The PDK used here is ASAP7 with modified .lib files: the timing, capacitance and power values were changed, while the .lef, .gds and wire RC files are unchanged. All results below are for the modified .lib, and differ from what the original PDK gives.

<file path="src/rtl/uart_pkg.sv">
// Shared types and defaults for the oversampled UART receiver.
package uart_pkg;

  localparam int OVERSAMPLE_DEF = 16;
  localparam int DATA_BITS_DEF  = 8;

  // Tick index within a bit period at which the line is taken as mid-bit.
  localparam int MID_SAMPLE_DEF = OVERSAMPLE_DEF / 2 - 1;

  typedef enum logic [2:0] {
    ST_IDLE      = 3'd0,
    ST_START     = 3'd1,
    ST_DATA      = 3'd2,
    ST_STOP      = 3'd3,
    ST_WAIT_IDLE = 3'd4
  } rx_state_e;

  function automatic int mid_sample(input int oversample);
    return oversample / 2 - 1;
  endfunction

endpackage

</file>
<file path="src/rtl/uart_rx_oversampled_if.sv">
// Valid/ready byte output channel of the UART receiver.
interface uart_rx_oversampled_if import uart_pkg::*; #(
  parameter int DATA_BITS = DATA_BITS_DEF
) ();

  logic                 io_valid;
  logic                 io_ready;
  logic [DATA_BITS-1:0] io_bits;

  modport master (output io_valid, output io_bits, input io_ready);
  modport slave  (input io_valid, input io_bits, output io_ready);

endinterface

</file>
<file path="src/rtl/uart_rx_sync.sv">
// Two-flop synchronizer for the asynchronous serial line; resets to idle-high.
module uart_rx_sync (
  input  logic clock,
  input  logic reset,
  input  logic i_async,
  output logic o_sync
);

  logic r_meta;
  logic r_sync;

  always_ff @(posedge clock or negedge reset) begin
    if (!reset) begin
      r_meta <= 1'b1;
      r_sync <= 1'b1;
    end else begin
      r_meta <= i_async;
      r_sync <= r_meta;
    end
  end

  assign o_sync = r_sync;

endmodule

</file>
<file path="src/rtl/uart_rx_oversampled.sv">
// Oversampled UART receiver (8N1, LSB first) with a one-entry valid/ready holding register.
module uart_rx_oversampled import uart_pkg::*; #(
  parameter int OVERSAMPLE = OVERSAMPLE_DEF,
  parameter int DATA_BITS  = DATA_BITS_DEF
) (
  input  logic                     clock,
  input  logic                     reset,
  input  logic                     rx,
  input  logic                     tick,
  uart_rx_oversampled_if.master    io,
  output logic                     frame_err,
  output logic                     overrun
);

  localparam int CNT_W = (OVERSAMPLE > 1) ? $clog2(OVERSAMPLE) : 1;
  localparam int IDX_W = (DATA_BITS > 1) ? $clog2(DATA_BITS) : 1;
  localparam logic [CNT_W-1:0] CNT_MID  = CNT_W'(mid_sample(OVERSAMPLE));
  localparam logic [CNT_W-1:0] CNT_LAST = CNT_W'(OVERSAMPLE - 1);
  localparam logic [IDX_W-1:0] IDX_LAST = IDX_W'(DATA_BITS - 1);

  logic                 w_rx;
  logic                 w_bit_end;
  logic                 w_done;
  logic                 w_bad_stop;
  logic                 w_xfer;

  rx_state_e            r_state;
  logic [CNT_W-1:0]     r_cnt;
  logic [IDX_W-1:0]     r_idx;
  logic [DATA_BITS-1:0] r_shift;
  logic                 r_rx_d;
  logic                 r_valid;
  logic [DATA_BITS-1:0] r_bits;
  logic                 r_frame_err;
  logic                 r_overrun;

  uart_rx_sync u_sync (
    .clock   (clock),
    .reset   (reset),
    .i_async (rx),
    .o_sync  (w_rx)
  );

  assign w_bit_end  = tick && (r_cnt == CNT_LAST);
  assign w_done     = (r_state == ST_STOP) && w_bit_end && w_rx;
  assign w_bad_stop = (r_state == ST_STOP) && w_bit_end && !w_rx;
  assign w_xfer     = r_valid && io.io_ready;

  always_ff @(posedge clock or negedge reset) begin
    if (!reset) begin
      r_state <= ST_IDLE;
      r_cnt   <= '0;
      r_idx   <= '0;
      r_shift <= '0;
      r_rx_d  <= 1'b1;
    end else begin
      r_rx_d <= w_rx;
      case (r_state)
        // Start-edge detection runs every clock, not only on ticks.
        ST_IDLE: begin
          if (r_rx_d && !w_rx) begin
            r_state <= ST_START;
            r_cnt   <= '0;
          end
        end
        ST_START: begin
          if (tick) begin
            if (r_cnt == CNT_MID) begin
              r_cnt   <= '0;
              r_idx   <= '0;
              r_state <= w_rx ? ST_IDLE : ST_DATA;
            end else begin
              r_cnt <= r_cnt + 1'b1;
            end
          end
        end
        ST_DATA: begin
          if (tick) begin
            if (r_cnt == CNT_LAST) begin
              r_cnt   <= '0;
              r_shift <= {w_rx, r_shift[DATA_BITS-1:1]};
              if (r_idx == IDX_LAST) begin
                r_idx   <= '0;
                r_state <= ST_STOP;
              end else begin
                r_idx <= r_idx + 1'b1;
              end
            end else begin
              r_cnt <= r_cnt + 1'b1;
            end
          end
        end
        ST_STOP: begin
          if (tick) begin
            if (r_cnt == CNT_LAST) begin
              r_cnt   <= '0;
              r_state <= w_rx ? ST_IDLE : ST_WAIT_IDLE;
            end else begin
              r_cnt <= r_cnt + 1'b1;
            end
          end
        end
        ST_WAIT_IDLE: begin
          if (tick && w_rx) r_state <= ST_IDLE;
        end
        default: r_state <= ST_IDLE;
      endcase
    end
  end

  // A byte arriving in a transfer cycle refills the register without a bubble.
  always_ff @(posedge clock or negedge reset) begin
    if (!reset) begin
      r_valid     <= 1'b0;
      r_bits      <= '0;
      r_frame_err <= 1'b0;
      r_overrun   <= 1'b0;
    end else begin
      r_frame_err <= w_bad_stop;
      r_overrun   <= w_done && r_valid && !io.io_ready;
      if (w_done && (!r_valid || io.io_ready)) begin
        r_bits  <= r_shift;
        r_valid <= 1'b1;
      end else if (w_xfer) begin
        r_valid <= 1'b0;
      end
    end
  end

  assign io.io_valid = r_valid;
  assign io.io_bits  = r_bits;
  assign frame_err   = r_frame_err;
  assign overrun     = r_overrun;

endmodule

</file>
<file path="src/flat_wrapper.sv">
// flat-port wrapper written by rule: the top's interface ports become plain ports
module uart_rx_oversampled_flat import uart_pkg::*;
#(
  parameter int OVERSAMPLE = OVERSAMPLE_DEF,
  parameter int DATA_BITS  = DATA_BITS_DEF
)
  (clock, reset, rx, tick, frame_err, overrun, io_io_valid, io_io_bits, io_io_ready);
  uart_rx_oversampled_if #(.DATA_BITS(DATA_BITS)) io_i ();
  input  logic clock;
  input  logic reset;
  input  logic rx;
  input  logic tick;
  output logic frame_err;
  output logic overrun;
  output wire logic [$bits(io_i.io_valid)-1:0] io_io_valid;
  output wire logic [$bits(io_i.io_bits)-1:0] io_io_bits;
  input wire logic [$bits(io_i.io_ready)-1:0] io_io_ready;
  assign io_io_valid = io_i.io_valid;
  assign io_io_bits = io_i.io_bits;
  assign io_i.io_ready = io_io_ready;
  uart_rx_oversampled #(.OVERSAMPLE(OVERSAMPLE), .DATA_BITS(DATA_BITS)) u_core (.clock(clock), .reset(reset), .rx(rx), .tick(tick), .io(io_i), .frame_err(frame_err), .overrun(overrun));
endmodule
</file>
<file path="config.mk">
export PLATFORM = asap7
export DESIGN_NAME = uart_rx_oversampled_flat
export DESIGN_NICKNAME = d
export VERILOG_FILES = /design/src/rtl/uart_pkg.sv /design/src/rtl/uart_rx_oversampled_if.sv /design/src/rtl/uart_rx_sync.sv /design/src/rtl/uart_rx_oversampled.sv /design/src/flat_wrapper.sv
export SDC_FILE = /design/constraint.sdc
export NUM_CORES = 1
export LEC_CHECK = 0
export ABC_AREA = 1
export BUFFER_PORTS_ARGS = -buffer_cell BUFx2_ASAP7_75t_R
export CAP_MARGIN = 20
export CORE_MARGIN = 0.75
export CORE_UTILIZATION = 58
export CORNER = WC
export DETAILED_ROUTE_END_ITERATION = 8
export PLACE_DENSITY = 0.77
export SLEW_MARGIN = 20
export SYNTH_ARGS = -nofsm -noshare
export SYNTH_HDL_FRONTEND = slang
export SYNTH_SLANG_ARGS = --single-unit
export WC_NLDM_LIB_FILES = /design/modified/asap7sc7p5t_AO_RVT_SS_nldm_211120.lib /design/modified/asap7sc7p5t_INVBUF_RVT_SS_nldm_220122.lib /design/modified/asap7sc7p5t_OA_RVT_SS_nldm_211120.lib /design/modified/asap7sc7p5t_SIMPLE_RVT_SS_nldm_211120.lib /design/modified/asap7sc7p5t_SEQ_RVT_SS_nldm_220123.lib
</file>
<file path="constraint.sdc">
# times in ps, capacitances in fF
create_clock -name clock -period 298 [get_ports clock]
set_input_delay 44.7 -clock clock [delete_from_list [all_inputs] [get_ports clock]]
set_output_delay 44.7 -clock clock [all_outputs]
set_load 1 [all_outputs]
</file>
<file path="asap7_excerpts/config.mk">
# Excerpt of asap7/config.mk
# A value set with ?= is a default, which the design's own settings replace.
export DONT_USE_CELLS          = *x1p*_ASAP7* *xp*_ASAP7*
export DONT_USE_CELLS          += SDF* ICG*
export IO_PLACER_H             ?= M4
export IO_PLACER_V             ?= M5
export MIN_ROUTING_LAYER       ?= M2
export MIN_CLK_ROUTING_LAYER   ?= M4
export MAX_ROUTING_LAYER       ?= M7
</file>
<file path="asap7_excerpts/tech.lef">
# Excerpt of asap7/lef/asap7_tech_1x_201209.lef
LAYER M1
  TYPE ROUTING ;
  DIRECTION VERTICAL ;
  PITCH 0.036 ;
  WIDTH 0.018 ;
END M1
LAYER M2
  TYPE ROUTING ;
  DIRECTION HORIZONTAL ;
  WIDTH 0.018 ;
  PITCH 0.045 0.036 ;
END M2
LAYER M3
  TYPE ROUTING ;
  DIRECTION VERTICAL ;
  PITCH 0.036 ;
  WIDTH 0.018 ;
END M3
LAYER M4
  TYPE ROUTING ;
  DIRECTION HORIZONTAL ;
  PITCH 0.048 ;
  WIDTH 0.024 ;
END M4
LAYER M5
  TYPE ROUTING ;
  DIRECTION VERTICAL ;
  PITCH 0.048 ;
  WIDTH 0.024 ;
END M5
LAYER M6
  TYPE ROUTING ;
  DIRECTION HORIZONTAL ;
  PITCH 0.064 ;
  WIDTH 0.032 ;
END M6
LAYER M7
  TYPE ROUTING ;
  DIRECTION VERTICAL ;
  PITCH 0.064 ;
  WIDTH 0.032 ;
  TYPE ROUTING ;
  DIRECTION VERTICAL ;
END M7
# Excerpt of asap7/lef/asap7sc7p5t_28_R_1x_220121a.lef
SITE asap7sc7p5t
  CLASS CORE ;
  SIZE 0.054 BY 0.270 ;
END asap7sc7p5t
</file>
<file path="asap7_excerpts/setRC.tcl">
# Excerpt of asap7/setRC.tcl
# Resistance in kohm and capacitance in fF, per um of wire. Final timing uses extracted values instead.
set_layer_rc -layer M2 -resistance 4.62311E-02 -capacitance 1.84542E-01
set_layer_rc -layer M3 -resistance 3.63251E-02 -capacitance 1.53955E-01
set_layer_rc -layer M4 -resistance 2.03083E-02 -capacitance 1.89434E-01
set_layer_rc -layer M5 -resistance 1.93005E-02 -capacitance 1.71593E-01
set_layer_rc -layer M6 -resistance 1.18619E-02 -capacitance 1.76146E-01
set_layer_rc -layer M7 -resistance 1.25311E-02 -capacitance 1.47030E-01
set_wire_rc -signal -resistance 3.23151E-02 -capacitance 1.73323E-01
set_wire_rc -clock -resistance 5.13971E-02 -capacitance 1.44549E-01
</file>
<file path="asap7_excerpts/modified/cells.lib">
/* modified .lib: these are not the original PDK's values */
/* An excerpt, not the whole library; the values are the modified ones that the flow read. Cells:
   for some kinds of gate, the type with the most total area after synthesis of the first run. It
   also covers part of the worst setup path after layout of the first run. Some of that path's arcs
   have their delay table, with only the index points near the path's slews and loads. Further
   tables are examples, with their first few index points only. All files have the units and
   conditions of the first. Other cells, attributes and tables are omitted. */
/* /design/modified/asap7sc7p5t_AO_RVT_SS_nldm_211120.lib (modified) */
library (asap7sc7p5t_AO_RVT_SS_nldm_211120) {
  delay_model : table_lookup;
  capacitive_load_unit (1,ff);
  leakage_power_unit : "1pW";
  time_unit : "1ps";
  voltage_unit : "1V";
  input_threshold_pct_fall : 50;
  input_threshold_pct_rise : 50;
  nom_voltage : 0.63;
  output_threshold_pct_fall : 50;
  output_threshold_pct_rise : 50;
  slew_lower_threshold_pct_fall : 10;
  slew_lower_threshold_pct_rise : 10;
  slew_upper_threshold_pct_fall : 90;
  slew_upper_threshold_pct_rise : 90;
  lu_table_template (delay_template_7x7_x1) {
    variable_1 : input_net_transition;
    variable_2 : total_output_net_capacitance;
  }
  cell (AOI21x1_ASAP7_75t_R) {
    area : 0.11664;
    leakage_power () {
      value : 1718.33;
    }
    pin (Y) {
      direction : output;
      function : "(!A1 * !B) + (!A2 * !B)";
      timing () {
        related_pin : "A2";
        timing_sense : negative_unate;
        timing_type : combinational;
        cell_rise (delay_template_7x7_x1) {
          index_1 ("40, 80");
          index_2 ("0.36, 0.72, 1.44");
          values ( \
            "11.7772, 13.4768, 16.6363", \
            "14.5624, 16.6867, 20.6258" \
          );
        }
      }
    }
    pin (A1) {
      direction : input;
      capacitance : 1.28681;
    }
    pin (A2) {
      direction : input;
      capacitance : 1.10669;
    }
    pin (B) {
      direction : input;
      capacitance : 1.33294;
    }
  }
}
/* /design/modified/asap7sc7p5t_INVBUF_RVT_SS_nldm_220122.lib (modified) */
library (asap7sc7p5t_INVBUF_RVT_SS_nldm_211120) {
  lu_table_template (delay_template_7x7_x1) {
    variable_1 : input_net_transition;
    variable_2 : total_output_net_capacitance;
  }
  cell (BUFx12f_ASAP7_75t_R) {
    area : 0.26244;
    leakage_power () {
      value : 10523.3;
    }
    pin (Y) {
      direction : output;
      function : "A";
      timing () {
        related_pin : "A";
        timing_sense : positive_unate;
        timing_type : combinational;
        cell_rise (delay_template_7x7_x1) {
          index_1 ("5, 10");
          index_2 ("5.76, 11.52, 23.04");
          values ( \
            "19.4538, 23.1158, 29.5706", \
            "21.2234, 24.8864, 31.3374" \
          );
        }
      }
    }
    pin (A) {
      direction : input;
      capacitance : 2.39337;
    }
  }
  cell (INVx1_ASAP7_75t_R) {
    area : 0.04374;
    leakage_power () {
      value : 1096.09;
    }
    pin (Y) {
      direction : output;
      function : "!A";
    }
    pin (A) {
      direction : input;
      capacitance : 0.729245;
    }
  }
  cell (INVx2_ASAP7_75t_R) {
    area : 0.05832;
    pin (Y) {
      direction : output;
      function : "!A";
      timing () {
        related_pin : "A";
        timing_sense : negative_unate;
        timing_type : combinational;
        cell_fall (delay_template_7x7_x1) {
          index_1 ("80, 160, 320");
          index_2 ("5.76, 11.52");
          values ( \
            "35.9444, 50.4989", \
            "49.1901, 69.8431", \
            "67.4227, 96.0376" \
          );
        }
      }
    }
    pin (A) {
      direction : input;
      capacitance : 1.39779;
    }
  }
}
/* /design/modified/asap7sc7p5t_OA_RVT_SS_nldm_211120.lib (modified) */
library (asap7sc7p5t_OA_RVT_SS_nldm_211120) {
  lu_table_template (delay_template_7x7_x1) {
    variable_1 : input_net_transition;
    variable_2 : total_output_net_capacitance;
  }
  power_lut_template (power_template_7x7_x1) {
    variable_1 : input_transition_time;
    variable_2 : total_output_net_capacitance;
  }
  cell (OAI21x1_ASAP7_75t_R) {
    area : 0.11664;
    leakage_power () {
      value : 2233.78;
    }
    pin (Y) {
      direction : output;
      function : "(!A1 * !A2) + (!B)";
      timing () {
        related_pin : "A1";
        timing_sense : negative_unate;
        timing_type : combinational;
        cell_rise (delay_template_7x7_x1) {
          index_1 ("5, 10, 20");
          index_2 ("0.72, 1.44, 2.88");
          values ( \
            "10.2762, 13.456, 19.718", \
            "11.2356, 14.4003, 20.7073", \
            "13.2929, 16.4656, 22.7841" \
          );
        }
      }
      internal_power () {
        related_pin : "B";
        when : "(!A1 * A2)";
        rise_power (power_template_7x7_x1) {
          index_1 ("5, 10");
          index_2 ("0.72, 1.44");
          values ( \
            "0.20825, 0.210856", \
            "0.204549, 0.207149" \
          );
        }
      }
    }
    pin (A1) {
      direction : input;
      capacitance : 0.98711;
    }
    pin (A2) {
      direction : input;
      capacitance : 0.839392;
    }
    pin (B) {
      direction : input;
      capacitance : 1.12086;
    }
  }
}
/* /design/modified/asap7sc7p5t_SIMPLE_RVT_SS_nldm_211120.lib (modified) */
library (asap7sc7p5t_SIMPLE_RVT_SS_nldm_211120) {
  lu_table_template (delay_template_7x7_x1) {
    variable_1 : input_net_transition;
    variable_2 : total_output_net_capacitance;
  }
  power_lut_template (power_template_7x7_x1) {
    variable_1 : input_transition_time;
    variable_2 : total_output_net_capacitance;
  }
  cell (AND2x2_ASAP7_75t_R) {
    area : 0.08748;
    leakage_power () {
      value : 3252.18;
    }
    pin (Y) {
      direction : output;
      function : "(A * B)";
      timing () {
        related_pin : "A";
        timing_sense : positive_unate;
        timing_type : combinational;
        cell_rise (delay_template_7x7_x1) {
          index_1 ("5, 10, 20");
          index_2 ("1.44, 2.88");
          values ( \
            "17.5656, 21.0877", \
            "18.4508, 21.9711", \
            "20.0769, 23.5863" \
          );
        }
      }
    }
    pin (A) {
      direction : input;
      capacitance : 0.635444;
    }
    pin (B) {
      direction : input;
      capacitance : 0.696351;
    }
  }
  cell (NAND2x1_ASAP7_75t_R) {
    area : 0.08748;
    leakage_power () {
      value : 1336.07;
    }
    pin (Y) {
      direction : output;
      function : "(!A) + (!B)";
      timing () {
        related_pin : "B";
        timing_sense : negative_unate;
        timing_type : combinational;
        cell_rise (delay_template_7x7_x1) {
          index_1 ("40, 80");
          index_2 ("2.88, 5.76");
          values ( \
            "23.5335, 34.697", \
            "31.5753, 43.6706" \
          );
        }
      }
      internal_power () {
        related_pin : "B";
        rise_power (power_template_7x7_x1) {
          index_1 ("5, 10");
          index_2 ("0.72, 1.44, 2.88");
          values ( \
            "0.136254, 0.140516, 0.143616", \
            "0.130658, 0.135994, 0.13969" \
          );
        }
      }
    }
    pin (A) {
      direction : input;
      capacitance : 0.906401;
    }
    pin (B) {
      direction : input;
      capacitance : 0.905955;
    }
  }
  cell (NAND3x1_ASAP7_75t_R) {
    area : 0.16038;
    pin (Y) {
      direction : output;
      function : "(!A) + (!B) + (!C)";
      timing () {
        related_pin : "C";
        timing_sense : negative_unate;
        timing_type : combinational;
        cell_rise (delay_template_7x7_x1) {
          index_1 ("20, 40, 80, 160");
          index_2 ("2.88, 5.76, 11.52");
          values ( \
            "24.093, 35.3911, 57.6382", \
            "28.5893, 39.7698, 62.0208", \
            "37.6523, 48.9582, 71.3088", \
            "51.6503, 66.2658, 89.4294" \
          );
        }
      }
    }
    pin (A) {
      direction : input;
      capacitance : 1.18119;
    }
    pin (B) {
      direction : input;
      capacitance : 1.14769;
    }
    pin (C) {
      direction : input;
      capacitance : 1.09689;
    }
  }
  cell (NOR2x2_ASAP7_75t_R) {
    area : 0.1458;
    leakage_power () {
      value : 2813.26;
    }
    pin (Y) {
      direction : output;
      function : "(!A * !B)";
      timing () {
        related_pin : "B";
        timing_sense : negative_unate;
        timing_type : combinational;
        cell_fall (delay_template_7x7_x1) {
          index_1 ("10, 20, 40");
          index_2 ("2.88, 5.76");
          values ( \
            "14.0091, 20.4181", \
            "17.2876, 23.6349", \
            "23.1315, 30.3483" \
          );
        }
      }
    }
    pin (A) {
      direction : input;
      capacitance : 2.00924;
    }
    pin (B) {
      direction : input;
      capacitance : 2.13921;
    }
  }
  cell (OR2x4_ASAP7_75t_R) {
    area : 0.11664;
    leakage_power () {
      value : 2883.71;
    }
    pin (Y) {
      direction : output;
      function : "(A) + (B)";
      timing () {
        related_pin : "A";
        timing_sense : positive_unate;
        timing_type : combinational;
        cell_rise (delay_template_7x7_x1) {
          index_1 ("5, 10");
          index_2 ("2.88, 5.76, 11.52");
          values ( \
            "33.8651, 39.6761, 49.6594", \
            "35.6306, 41.4095, 51.3951" \
          );
        }
      }
    }
    pin (A) {
      direction : input;
      capacitance : 0.503927;
    }
    pin (B) {
      direction : input;
      capacitance : 0.520372;
    }
  }
  cell (TIEHIx1_ASAP7_75t_R) {
    area : 0.04374;
    leakage_power () {
      value : 1.07209;
    }
    pin (H) {
      direction : output;
      function : "1";
    }
  }
  cell (XOR2x2_ASAP7_75t_R) {
    area : 0.16038;
    leakage_power () {
      value : 4081.5;
    }
    pin (Y) {
      direction : output;
      function : "(A * !B) + (!A * B)";
      timing () {
        related_pin : "A";
        timing_sense : positive_unate;
        timing_type : combinational;
        when : "!B";
        cell_rise (delay_template_7x7_x1) {
          index_1 ("5, 10, 20");
          index_2 ("1.44, 2.88, 5.76");
          values ( \
            "30.7768, 36.4654, 46.2668", \
            "32.1338, 37.8103, 47.6048", \
            "34.4716, 40.1479, 49.9266" \
          );
        }
      }
    }
    pin (A) {
      direction : input;
      capacitance : 0.847255;
    }
    pin (B) {
      direction : input;
      capacitance : 0.901156;
    }
  }
}
/* /design/modified/asap7sc7p5t_SEQ_RVT_SS_nldm_220123.lib (modified) */
library (asap7sc7p5t_SEQ_RVT_SS_nldm_220123) {
  lu_table_template (delay_template_7x7) {
    variable_1 : input_net_transition;
    variable_2 : total_output_net_capacitance;
  }
  power_lut_template (passive_power_template_7x1) {
    variable_1 : input_transition_time;
  }
  cell (DFFASRHQNx1_ASAP7_75t_R) {
    area : 0.37908;
    leakage_power () {
      value : 5405.93;
    }
    pin (QN) {
      direction : output;
      function : "IQN";
      timing () {
        related_pin : "CLK";
        timing_sense : non_unate;
        timing_type : rising_edge;
        cell_fall (delay_template_7x7) {
          index_1 ("40, 80");
          index_2 ("1.44, 2.88, 5.76");
          values ( \
            "64.3444, 73.2986, 86.2331", \
            "71.3072, 80.262, 93.2098" \
          );
        }
      }
    }
    pin (CLK) {
      direction : input;
      capacitance : 0.572856;
      internal_power () {
        when : "(!D * !RESETN * !SETN * !QN)";
        rise_power (passive_power_template_7x1) {
          index_1 ("5, 10");
          values ( \
            "0.169814, 0.168557" \
          );
        }
      }
    }
    pin (D) {
      direction : input;
      capacitance : 0.696711;
    }
    pin (RESETN) {
      direction : input;
      capacitance : 0.929313;
    }
    pin (SETN) {
      direction : input;
      capacitance : 1.35486;
    }
    ff (IQN,IQNN) {
      clear : "!SETN";
      clocked_on : "CLK";
      next_state : "!D";
      preset : "!RESETN";
    }
  }
}
</file>
(results with the modified .lib)
[Word-level counts from Yosys, hierarchy flattened]
Index checks and enable logic that the tools add are counted.
Cells by class
  add/sub/neg operators: 2
  equality and inequality tests: 17
  multiplexer cells: 26
  reduce and logical (&&, ||, !) cells: 23
Operators by type and width (count)
  2-to-1 mux 3 bit: 15
  2-to-1 mux 4 bit: 5
  one-hot mux 3 bit (5 select lines): 1
  inequality test 2 x 1 -> 1 bit (second input constant): 7
  one-hot mux 4 bit (3 select lines): 1
  logical AND 1 bit: 10
  AND reduction 9 bit: 1
  == test 3 x 2 -> 1 bit (second input constant): 2
  == test 3 bit (second input constant): 2
  inequality test 2 bit (second input constant): 3
  one-hot mux 3 bit (2 select lines): 1
  AND reduction 5 bit: 1
  adder 4 x 1 -> 4 bit (second input constant): 1
  == test 4 x 3 -> 1 bit (second input constant): 1
  == test 4 bit (second input constant): 1
  AND reduction 4 bit: 1
  nonzero test 2 bit: 2
  adder 3 x 1 -> 3 bit (second input constant): 1
  == test 3 x 1 -> 1 bit (second input constant): 1
  logical NOT 1 bit: 3
  logical NOT 3 bit: 1
  AND reduction 3 bit: 1
  nonzero test 3 bit: 1
  2-to-1 mux 1 bit: 2
  3 further kinds: 3
Storage, ports and cells
  register bits: 32
  input bits: 5
  output and inout port bits: 11

[Longest topological paths before layout]
Gate-level depths: netlist of the first run.
  depth in word-level cells: 6
  mapped depth: 8
  gate-level depth less buffers: 8

[Modules after synthesis]
Synthesis of the first run repeated with hierarchy kept, for this count alone.
Second synthesis, totals
  cell total of the unflattened synthesis: 198
  area total of the unflattened synthesis: 28.883 um^2
Modules (own cells, without submodules)
  uart_rx_oversampled: times used 1, cells an instance 193, area an instance 27.964 um^2
  uart_rx_sync: times used 1, cells an instance 5, area an instance 0.919 um^2

[Least setup slack after synthesis of the first run]
Ideal clock, no wire load.
  path kind: reg2reg
  from: register u_core.r_state[1]
  to: register u_core.r_bits[1] (netlist: u_core.io.io_bits[1])
  data arrival time: 223.7 ps
  data required time: 275.4 ps
  path slack: 51.7 ps
  cell stages (with the launch flop): 8
  path buffers: 1
  clock period less this slack: 246.3 ps
  cells stage by stage: DFFASRHQNx1 INVx3 AND3x4 AND3x4 NAND3x2 BUFx12f NAND2x2 OAI21x1
Between the ends
  cells in the longest elaborated chain, start to end: 4
RTL lines
  start: declaration: line uart_rx_oversampled.sv:27  | rx_state_e r_state;
  start signal: assignment: line uart_rx_oversampled.sv:71  | r_state <= w_rx ? ST_IDLE : ST_DATA;
  start signal: assignment: line uart_rx_oversampled.sv:97  | r_state <= w_rx ? ST_IDLE : ST_WAIT_IDLE;
  == test 3 x 2 -> 1 bit: line uart_rx_oversampled.sv:45  | assign w_done = (r_state == ST_STOP) && w_bit_end && w_rx;
  logical AND 1 bit (2 in series): line uart_rx_oversampled.sv:45
  logical AND 1 bit: line uart_rx_oversampled.sv:121  | if (w_done && (!r_valid || io.io_ready)) begin
  end signal: assignment: line uart_rx_oversampled.sv:122  | r_bits <= r_shift;
  end: declaration: line uart_rx_oversampled.sv:33  | logic [DATA_BITS-1:0] r_bits;
Every way passes these cells.
A chain may end at the register's enable or synchronous reset.

[Final worst setup path of the first run]
  from: register u_core.r_state[0]
  to: register u_core.r_shift[1]
Between the ends
  cells in the longest elaborated chain, start to end: 2
RTL lines
  == test 3 x 2 -> 1 bit: line uart_rx_oversampled.sv:58  | case (r_state)
  AND reduction 3 bit (no line)
  end signal: assignment: line uart_rx_oversampled.sv:81  | r_shift <= {w_rx, r_shift[DATA_BITS-1:1]};
  end: declaration: line uart_rx_oversampled.sv:30  | logic [DATA_BITS-1:0] r_shift;
Every way passes these cells.

[Use of the excerpt's cells after synthesis of the first run]
Cells by type
  DFFASRHQNx1: count 32, total area 12.131 um^2
  NAND2x1: count 30, total area 2.624 um^2
  OAI21x1: count 14, total area 1.633 um^2
  NAND3x1: count 8, total area 1.283 um^2
  AND2x2: count 13, total area 1.137 um^2
  INVx1: count 26, total area 1.137 um^2
  AOI21x1: count 9, total area 1.050 um^2
  NOR2x2: count 2, total area 0.292 um^2
  BUFx12f: count 1, total area 0.262 um^2
  INVx2: count 3, total area 0.175 um^2
  XOR2x2: count 1, total area 0.160 um^2
  OR2x4: count 1, total area 0.117 um^2
  TIEHIx1: count 1, total area 0.044 um^2
  types not in the excerpt (10): count 27, total area 3.164 um^2
  total: count 168, total area 25.209 um^2

[Worst setup path after layout of the first run, arc by arc]
Extracted parasitics: loads include the wires, and delays are computed at the effective capacitance, not at the whole load.
Start of the path
  path kind: reg2reg
  clock arrival at the launching flip-flop: 73.8 ps
Arcs
  DFFASRHQNx1: arc CLK -> QN, edges rise -> fall, input wire delay 0.0 ps, input slew 50.1 ps, output load 3.98 fF, cell delay 79.9 ps
  NAND2x1: arc B -> Y, edges fall -> rise, input wire delay 0.3 ps, input slew 45.9 ps, output load 3.13 fF, cell delay 25.6 ps
  NOR2x2: arc B -> Y, edges rise -> fall, input wire delay 0.4 ps, input slew 34.2 ps, output load 4.91 fF, cell delay 26.2 ps
  NAND3x1: arc C -> Y, edges fall -> rise, input wire delay 0.3 ps, input slew 41.5 ps, output load 10.15 fF, cell delay 56.8 ps
  INVx2: arc A -> Y, edges rise -> fall, input wire delay 0.6 ps, input slew 101.1 ps, output load 8.05 fF, cell delay 45.4 ps
  AOI21x1: arc A2 -> Y, edges fall -> rise, input wire delay 1.0 ps, input slew 54.6 ps, output load 1.01 fF, cell delay 16.0 ps
End of the path
  data arrival time: 326.3 ps
  data required time: 354.3 ps
  path slack: 28.0 ps

(results with the modified .lib)
==> results of run 1 <==
[flip-flops by register name, summed over array words and instances, names as in the netlist]
register / count
u_core.frame_err: 1
u_core.io.io_bits: 8
u_core.io.io_valid: 1
u_core.overrun: 1
u_core.r_cnt: 4
u_core.r_idx: 3
u_core.r_rx_d: 1
u_core.r_shift: 8
u_core.r_state: 3
u_core.u_sync.o_sync: 1
u_core.u_sync.r_meta: 1
[cell usage after synthesis (all sizes together)]
| cell | n |
|---|---|
| OAI21 | 14 |
| XOR2 | 1 |
| NOR2 | 5 |
| AND3 | 5 |
| OA21 | 4 |
| INV | 30 |
| TIEHI | 1 |
| AO21 | 9 |
| OR2 | 1 |
| AOI21 | 9 |
| AND2 | 13 |
| NAND2 | 32 |
| NAND3 | 9 |
| BUF | 3 |
| DFFASRHQN | 32 |
[kinds of logic after synthesis]
family | synth area share (%)
xor+xnor | 0.636
buf+inv | 7.58
simple gates | 28.1
compound gates | 15.4
other cells | 0.174
flops | 48.1
[through the flow]
stage	util (%)	std cells
6_report	70.3	272
5_1_grt	70.3	272
4_1_cts	70.3	272
3_5_place_dp	68.1	262
3_3_place_gp	68.1	262
2_1_floorplan	-	199
[final cells by class]
type / instances / area (sq um) / area share (%)
inverter: 30 / 1.39 / 4.65
timing repair buffer: 20 / 1.53 / 5.14
clock buffer: 7 / 0.729 / 2.45
tap: 48 / 1.40 / 4.70
sequential: 32 / 12.1 / 40.8
multi-input combinational: 102 / 11.1 / 37.4
clock inverter: 1 / 0.0583 / 0.196
tie: 32 / 1.40 / 4.70
[worst max-delay path: cells and delay by family (launching register included)]
family	cells	cell delay, ps
AND/OR/NAND/NOR	3	109
buffers and inverters	1	45
AO/OA/AOI/OAI	1	16
flip-flops	1	80
[what timing repair did]
action / CTS / global route
hold endpoints to repair: 1 / 0
gates resized for setup: 0 / 0
hold buffers: 2 / 0
[power by group through the flow]
stage | sequential, W | combinational (W) | clock, W
6_report | 0.0000799 | 0.000116 | 0.0000643
5_1_grt | 0.0000807 | 0.000123 | 0.0000689
4_1_cts | 0.0000798 | 0.000116 | 0.0000651
3_5_place_dp | 0.0000816 | 0.000115 | 0
3_3_place_gp | 0.0000812 | 0.000113 | 0
2_1_floorplan | 0.0000811 | 0.000102 | 0
[metal layers]
metal | track usage, % | routed length (microns) | part of all wire (%) | up-vias
M1 | - | - | - | 596
M2 | 14.2 | 118 | 34 | 773
M3 | 16.4 | 187 | 54 | 53
M4 | 2.81 | 27 | 7.8 | 13
M5 | 2.77 | 9 | 2.6 | 0
M6 | 0 | 0 | 0 | 0
M7 | 0 | 0 | 0 | -
[final timing paths]
| path | from | to | slack, ps |
|---|---|---|---|
| setup / recovery | u_core.r_state[0] | u_core.r_shift[1] | 28 |
| hold / removal | io_io_ready | u_core.io.io_valid | 10 |
| setup reg to reg | u_core.r_state[0] | u_core.r_shift[1] | 28 |
| hold reg to reg | u_core.u_sync.r_meta | u_core.u_sync.o_sync | 46 |
| max in group asynchronous | reset | u_core.r_cnt[2] | 186 |
| min in group asynchronous | reset | u_core.r_cnt[3] | 10 |
==> impl_metrics.toml, run 1 <==
[timing]
rsz0062_at_grt = "false"
maxClockFrequency_mhz = 3700
tightest_slew_ps = 177
final.setup.worst_slack_ps = 28.0
finalCritPeriodShare_pct = 90.6
slew-limit-headroom_pct = 44.8
finalClockSkew_ps = 8.00
finalHoldWorstSlack_ps = 9.57
final_hold_viol_count = 0
final_period_minus_worst_setup_slack_ps = 270
final-max-slew-violation-count = 0
setup-violations-final = 0
post_route_setup_tns_ps = 0

[placed_design]
placed_area_sq_um = 28.8
place_congestion = 0.532
pre_cts_slack_ps = 33.3
detailedPlacementHpwl_microns = 278
io_buffers = 15

[synthesis]
synth_seq_cells = 32
synth_cell_types = 23
synth.area.top_cells = "DFFASRHQNx1 (48%), NAND2x1 (10%), OAI21x1 (6.5%)"
ys_warn_count = 1
area_of_the_mapped_netlist_sq_um = 25.2
synth.top_cell.area_share_pct = 48.1
synth_cells = 168
synth_area_leader_cell = "DFFASRHQNx1"
sequential_area_share_after_synthesis_pct = 48.1
synth_area_per_cell_sq_um = 0.150

[clock_network]
cts.clk_slew.worst_paths_ps = 54
postCtsSetupRepairBufs = 0
cts_made_buffers = 5
cts_sinks = 32
htree_levels = 2
clk_latency_ps = 75
tritoncts = "done"
root_buffer_cell = "BUFx2"
clk_path_buf_depth = 2

[power]
internal_power_w = 0.000127
total_switching_power_w = 0.000133
power.switching_fraction_pct = 51.2
p_comb_share_pct = 44.5
seqPwrFrac_pct = 30.7
p_per_area_nw_per_um2 = 8730
post-layout-total-power_w = 0.000260
cellLeakagePower_nw = 369
vdd.ir_drop.worst_v = 0.00237
share_clk_of_total_power_pct = 24.8

[route]
detailroute.via_count = 1435
route.detailed.drc = 0
first_iter_violations = 11
final_antenna_net_count = 0
first_pass_iters = 2
vias_per_cell = 5.28
wl_microns = 344
routed_wire_length_per_instance_microns = 1.26

[die]
die-height_microns = 8.09
dieWidth_microns = 8.09
area_of_the_die_sq_um = 65.5
io-pin-count = 16
coreArea_sq_um = 42.3
floorplan.initialDensity_pct = 59.5
placement_rows = 24

[setup_path]
cp_slowest_stage_delay_ps = 80
critical_path_type = "reg2reg"
critPathSlowestCell = "DFFASRHQNx1"
r2r_cells = 5
required_ps = 354
crit_path_cell_trace = "NAND2x1, NOR2x2, NAND3x1, INVx2, AOI21x1"
path_max_fanout = 12
end_kind = "flip-flop"
cp.arrival_ps = 326
setup.worst_path.start_class = "flip-flop"

[layout]
filler_cell_count = 189
diodes = 0
area.growth.synth_to_final_pct = 18.0
layout_common_cells = "DFFASRHQNx1 (32), TIEHIx1 (32), NAND2x1 (30), INVx1 (26), BUFx2 (24)"
fraction_of_layout_cells_with_a_size_suffix_above_1_pct = 26.3
nNetsFinal = 228
fin_area_sq_um = 29.8

[run]
cap_violations = 0

[hold_path]
worst_hold_path_cells = 3
hp-class = "in2reg"

[global_routing]
global_route_wire_length_before_repair_microns = 619
grt_residual_overflow = 0
grt_max_degree = 23
grt_util_all_layers_pct = 7.46
grt_pass1_vias = 1520

[run_status]
status = "finished clean"
Power figures use the tool's default switching activity.
==> inputs of run 2 (changes only) <==
- ABC_AREA: 1 -> unset
- PLACE_DENSITY: 0.77 -> 0.78
(results with the modified .lib)
==> impl_metrics.toml, run 2 <==
[placed_design]
detailedPlacementHpwl_microns = 304
placed_cells_incl_taps = 253
place_congestion = 0.507
placed_area_sq_um = 27.3
io_buffers = 15

[layout]
layout_common_cells = "BUFx2 (36), DFFASRHQNx1 (32), TIEHIx1 (32), INVx1 (21), AOI21x1 (17)"
layout.cells.most_common = "BUFx2"
filler_cell_count = 216
area.growth.synth_to_final_pct = 22.3
fin_area_sq_um = 28.2
fraction_of_layout_cells_with_a_size_suffix_above_1_pct = 29.7
final_standard_cell_count_with_taps_included_and_fillers_excluded = 265
diodes = 0
nNetsFinal = 224

[synthesis]
synth_most_common_cell = "DFFASRHQNx1"
area_of_the_mapped_netlist_sq_um = 23.0
synth_area_leader_cell = "DFFASRHQNx1"
synth_area_per_cell_sq_um = 0.150
ys_warn_count = 1
sequential_area_share_after_synthesis_pct = 52.7
ys_async_sr_fraction_pct = 100
synth_top_cells_by_count = "DFFASRHQNx1 (32), INVx1 (21), AOI21x1 (17)"
synth.area.top_cells = "DFFASRHQNx1 (53%), AOI21x1 (8.6%), AND2x2 (4.9%)"
synth_cells = 154
synth_seq_cells = 32
synth_cell_types = 25
synth_flop_cell = "DFFASRHQNx1"
synth.top_cell.area_share_pct = 52.7

[setup_path]
regToRegEndpoint = "u_core.io.io_bits[4]"
end_kind = "flip-flop"
cp.arrival_ps = 372
r2r_cells = 5
critical_path_type = "reg2reg"
ff2ff_setup_slack_ps = -20
required_ps = 352
path_max_fanout = 8
rr_startpoint = "u_core.r_cnt[2]"
setup.worst_path.start_class = "flip-flop"

[route]
final_antenna_net_count = 0
wl_microns = 404
routed_wire_length_per_instance_microns = 1.52
first_iter_violations = 47
vias_per_cell = 6.06
first_pass_iters = 4
detailroute.via_count = 1605
route.detailed.drc = 0

[global_routing]
global_route_wire_length_before_repair_microns = 701
grt_max_degree = 14
grt_pass1_vias = 1581
grt_residual_overflow = 0
grt_util_all_layers_pct = 9.30

[clock_network]
htree_levels = 2
root_buffer_cell = "BUFx2"
cts_sinks = 32
clk_path_buf_depth = 2
tritoncts = "done"
cts.clk_slew.worst_paths_ps = 49
clk_latency_ps = 74
cts_made_buffers = 5

[die]
floorplan.initialDensity_pct = 59.2
area_of_the_die_sq_um = 60.9
placement_rows = 23
coreArea_sq_um = 38.9
dieWidth_microns = 7.80
die-height_microns = 7.80
io-pin-count = 16

[power]
cellLeakagePower_nw = 328
p_per_area_nw_per_um2 = 9660
vdd.ir_drop.worst_v = 0.00465

[timing]
final-max-slew-violation-count = 0
maxClockFrequency_mhz = 3140
finalClockSkew_ps = 8.10
tightest_slew_ps = 99.5
rsz0062_at_grt = "true"
final_period_minus_worst_setup_slack_ps = 318
finalCritPeriodShare_pct = 107
final_hold_viol_count = 0
setup-violations-final = 9
slew-limit-headroom_pct = 68.9
final.setup.worst_slack_ps = -20.2

[run_status]
failing_checks = "negative setup slack"
status = "finished with violations"

[hold_path]
hp-class = "in2async"

[run]
cap_violations = 0
==> run 2: timing repair <==
action | in CTS | in global routing
endpoints found under the hold margin | 9 | 0
resized for setup | 1 | 1
hold buffers | 4 | 0
setup buffers | 1 | 0
endpoints found under the setup margin | 9 | 10
pin swaps | 5 | 1
==> run 2: worst max-delay path, stage by stage, from the launching register on <==
cell and delay [ps]:
DFFASRHQNx1 68, OR3x1 51, OR3x1 53, OR4x2 88
AND2x2 28, AOI21x1 10
==> run 2: cell type report <==
class | count | area, sq um | share of cell area (%)
Clock buffer | 6 | 0.467 | 1.66
Clock inverter | 1 | 0.0583 | 0.207
Inverter | 22 | 0.977 | 3.47
Multi-Input combinational cell | 93 | 9.37 | 33.3
Sequential cell | 32 | 12.1 | 43.0
Tap cell | 46 | 1.34 | 4.76
Tie cell | 32 | 1.40 | 4.97
Timing Repair Buffer | 33 | 2.43 | 8.64
==> run 2: power breakdown <==
part | leakage [nW] | switching [W] | total, W | internal (W)
Sequential | 115 | 0.0000160 | 0.000102 | 0.0000861
Combinational | 206 | 0.0000727 | 0.000118 | 0.0000448
Clock | 7.02 | 0.0000387 | 0.0000524 | 0.0000137
==> run 2: metrics by stage <==
step	setup TNS [ps]	worst slack, ps	hold WS, ps	power, W	util [%]
floorplan	-306	-36.3	17.7	0.000203	-
global placement	-145	-16.8	44.8	0.000217	70.1
detailed placement	-175	-20.1	47.4	0.000220	70.1
CTS	-161	-18.2	3.88	0.000271	72.4
global route	-238	-26.3	0.709	0.000283	72.5
finish	-168	-20.2	3.04	0.000272	72.5
==> run 2: worst max path at each step <==
stage                    start  cells after the start  slack, ps                    to
2_1_floorplan  u_core.r_cnt[0]                      6        -36        u_core.overrun
3_3_place_gp   u_core.r_cnt[2]                      5        -17  u_core.io.io_bits[4]
3_5_place_dp   u_core.r_cnt[2]                      5        -20  u_core.io.io_bits[5]
4_1_cts        u_core.r_cnt[2]                      5        -18  u_core.io.io_bits[0]
5_1_grt        u_core.r_cnt[2]                      5        -26  u_core.io.io_bits[4]
6_report       u_core.r_cnt[2]                      5        -20  u_core.io.io_bits[4]
==> run 2: cells by family after synthesis <==
group / Yosys count / share of synthesized area (%)
and+or+nand+nor: 53 / 20.9
AOI/OAI and AO/OA: 40 / 19.7
DFF: 32 / 52.7
buffers and inverters: 28 / 6.52
other: 1 / 0.190
==> run 2: metal layers <==
layer | routed length [microns] | track usage [%]
M5 | 9 | 2.14
M3 | 206 | 18.9
M7 | 0 | 0
M2 | 152 | 21.7
M4 | 36 | 2.94
M6 | 0 | 0
==> inputs of run 3 (changes only) <==
- SKIP_CTS_REPAIR_TIMING: unset -> 1
(results with the modified .lib)
==> impl_metrics.toml, run 3 (synthesis gave the netlist of run 2 again) <==
[run_status]
status = "finished with violations"
failing_checks = "negative setup slack"

[die]
floorplan.initialDensity_pct = 59.2
placement_rows = 23
io-pin-count = 16
die-height_microns = 7.80
area_of_the_die_sq_um = 60.9
dieWidth_microns = 7.80
coreArea_sq_um = 38.9

[route]
first_pass_iters = 4
final_antenna_net_count = 0
detailroute.via_count = 1601
first_iter_violations = 58
routed_wire_length_per_instance_microns = 1.52
vias_per_cell = 6.04
wl_microns = 403
route.detailed.drc = 0

[run]
cap_violations = 0

[timing]
slew-limit-headroom_pct = 68.6
final-max-slew-violation-count = 0
tightest_slew_ps = 100
final_period_minus_worst_setup_slack_ps = 318
rsz0062_at_grt = "true"
finalCritPeriodShare_pct = 107
final_hold_viol_count = 0
final.setup.worst_slack_ps = -20.0
maxClockFrequency_mhz = 3140
finalClockSkew_ps = 7.81
setup-violations-final = 9

[setup_path]
end_kind = "flip-flop"
required_ps = 352
setup.worst_path.start_class = "flip-flop"
critical_path_type = "reg2reg"
cp.arrival_ps = 372
path_max_fanout = 8

[power]
internal_power_w = 0.000145
share_clk_of_total_power_pct = 19.3
power.switching_fraction_pct = 46.8
cellLeakagePower_nw = 328
p_per_area_nw_per_um2 = 9660
total_switching_power_w = 0.000127
p_comb_share_pct = 43.2
vdd.ir_drop.worst_v = 0.00465
seqPwrFrac_pct = 37.5

[layout]
layout_common_cells = "BUFx2 (36), DFFASRHQNx1 (32), TIEHIx1 (32), INVx1 (21), AOI21x1 (17)"
nNetsFinal = 224
area.growth.synth_to_final_pct = 22.3
finalCoreUtilization_pct = 72.5
diodes = 0
layout.cells.most_common = "BUFx2"
fin_area_sq_um = 28.2
fraction_of_layout_cells_with_a_size_suffix_above_1_pct = 29.7
final_standard_cell_count_with_taps_included_and_fillers_excluded = 265

[placed_design]
placed_area_sq_um = 27.3
detailedPlacementHpwl_microns = 304
place_congestion = 0.507
placed_cells_incl_taps = 253
io_buffers = 15

[clock_network]
cts_sinks = 32
cts_made_buffers = 5
clk_path_buf_depth = 2
cts.clk_slew.worst_paths_ps = 49
htree_levels = 2
tritoncts = "done"
root_buffer_cell = "BUFx2"
clk_latency_ps = 74

[global_routing]
grt_residual_overflow = 0
grt_max_degree = 14
global_route_wire_length_before_repair_microns = 691
grt_util_all_layers_pct = 9.18
grt_pass1_vias = 1566

[hold_path]
hp-class = "in2async"
[run 3: cell counts in the layout (fill, tap and decap cells not counted)]
Identical to the previous run, type by type.
[run 3: cell type report]
cell class                 count  area, sq um
multi-input combinational     93         9.37
clock buffer                   6        0.467
inverter                      22        0.977
sequential                    32         12.1
fill                         214         10.7
tie                           32         1.40
tap                           46         1.34
timing repair buffer          33         2.43
clock inverter                 1       0.0583
[run 3: worst max-delay path: stages, from the launching register on]
cell and delay (ps):
DFFASRHQNx1 68, OR3x1 51, OR3x1 53, OR4x2 88, AND2x2 28, AOI21x1 10
[run 3: final timing paths]
check	from	to	slack, ps	cells past startpoint
max	u_core.r_cnt[2]	u_core.io.io_bits[4]	-20	5
min	reset	u_core.r_state[1]	3	2
max reg2reg	u_core.r_cnt[2]	u_core.io.io_bits[4]	-20	5
min reg2reg	u_core.u_sync.r_meta	u_core.u_sync.o_sync	47	1
max in group asynchronous	reset	u_core.r_shift[2]	188	3
min in group clock	io_io_ready	u_core.io.io_valid	4	3
[run 3: power by group through the flow]
stage	clock network, W	registers [W]	logic (W)
2_1_floorplan	0	0.000105	0.0000978
3_3_place_gp	0	0.000104	0.000113
3_5_place_dp	0	0.000104	0.000116
4_1_cts	0.0000523	0.000102	0.000116
5_1_grt	0.0000553	0.000104	0.000124
6_report	0.0000525	0.000102	0.000118
[run 3: through the flow]
stage	total power [W]	worst slack, ps	setup TNS [ps]	hold WS, ps
2_1_floorplan	0.000203	-36.3	-306	17.7
3_3_place_gp	0.000217	-16.8	-145	44.8
3_5_place_dp	0.000220	-20.1	-175	47.4
4_1_cts	0.000271	-27.3	-236	-26.1
5_1_grt	0.000283	-26.3	-236	0.657
6_report	0.000272	-20.0	-167	2.90
[run 3: routing by layer]
layer / up-vias / GRT usage (%) / routed length, microns
M1: 616 / - / -
M2: 870 / 21.6 / 152
M3: 101 / 18.5 / 205
M4: 14 / 2.87 / 36
M5: 0 / 2.14 / 9
M6: 0 / 0 / 0
M7: - / 0 / 0
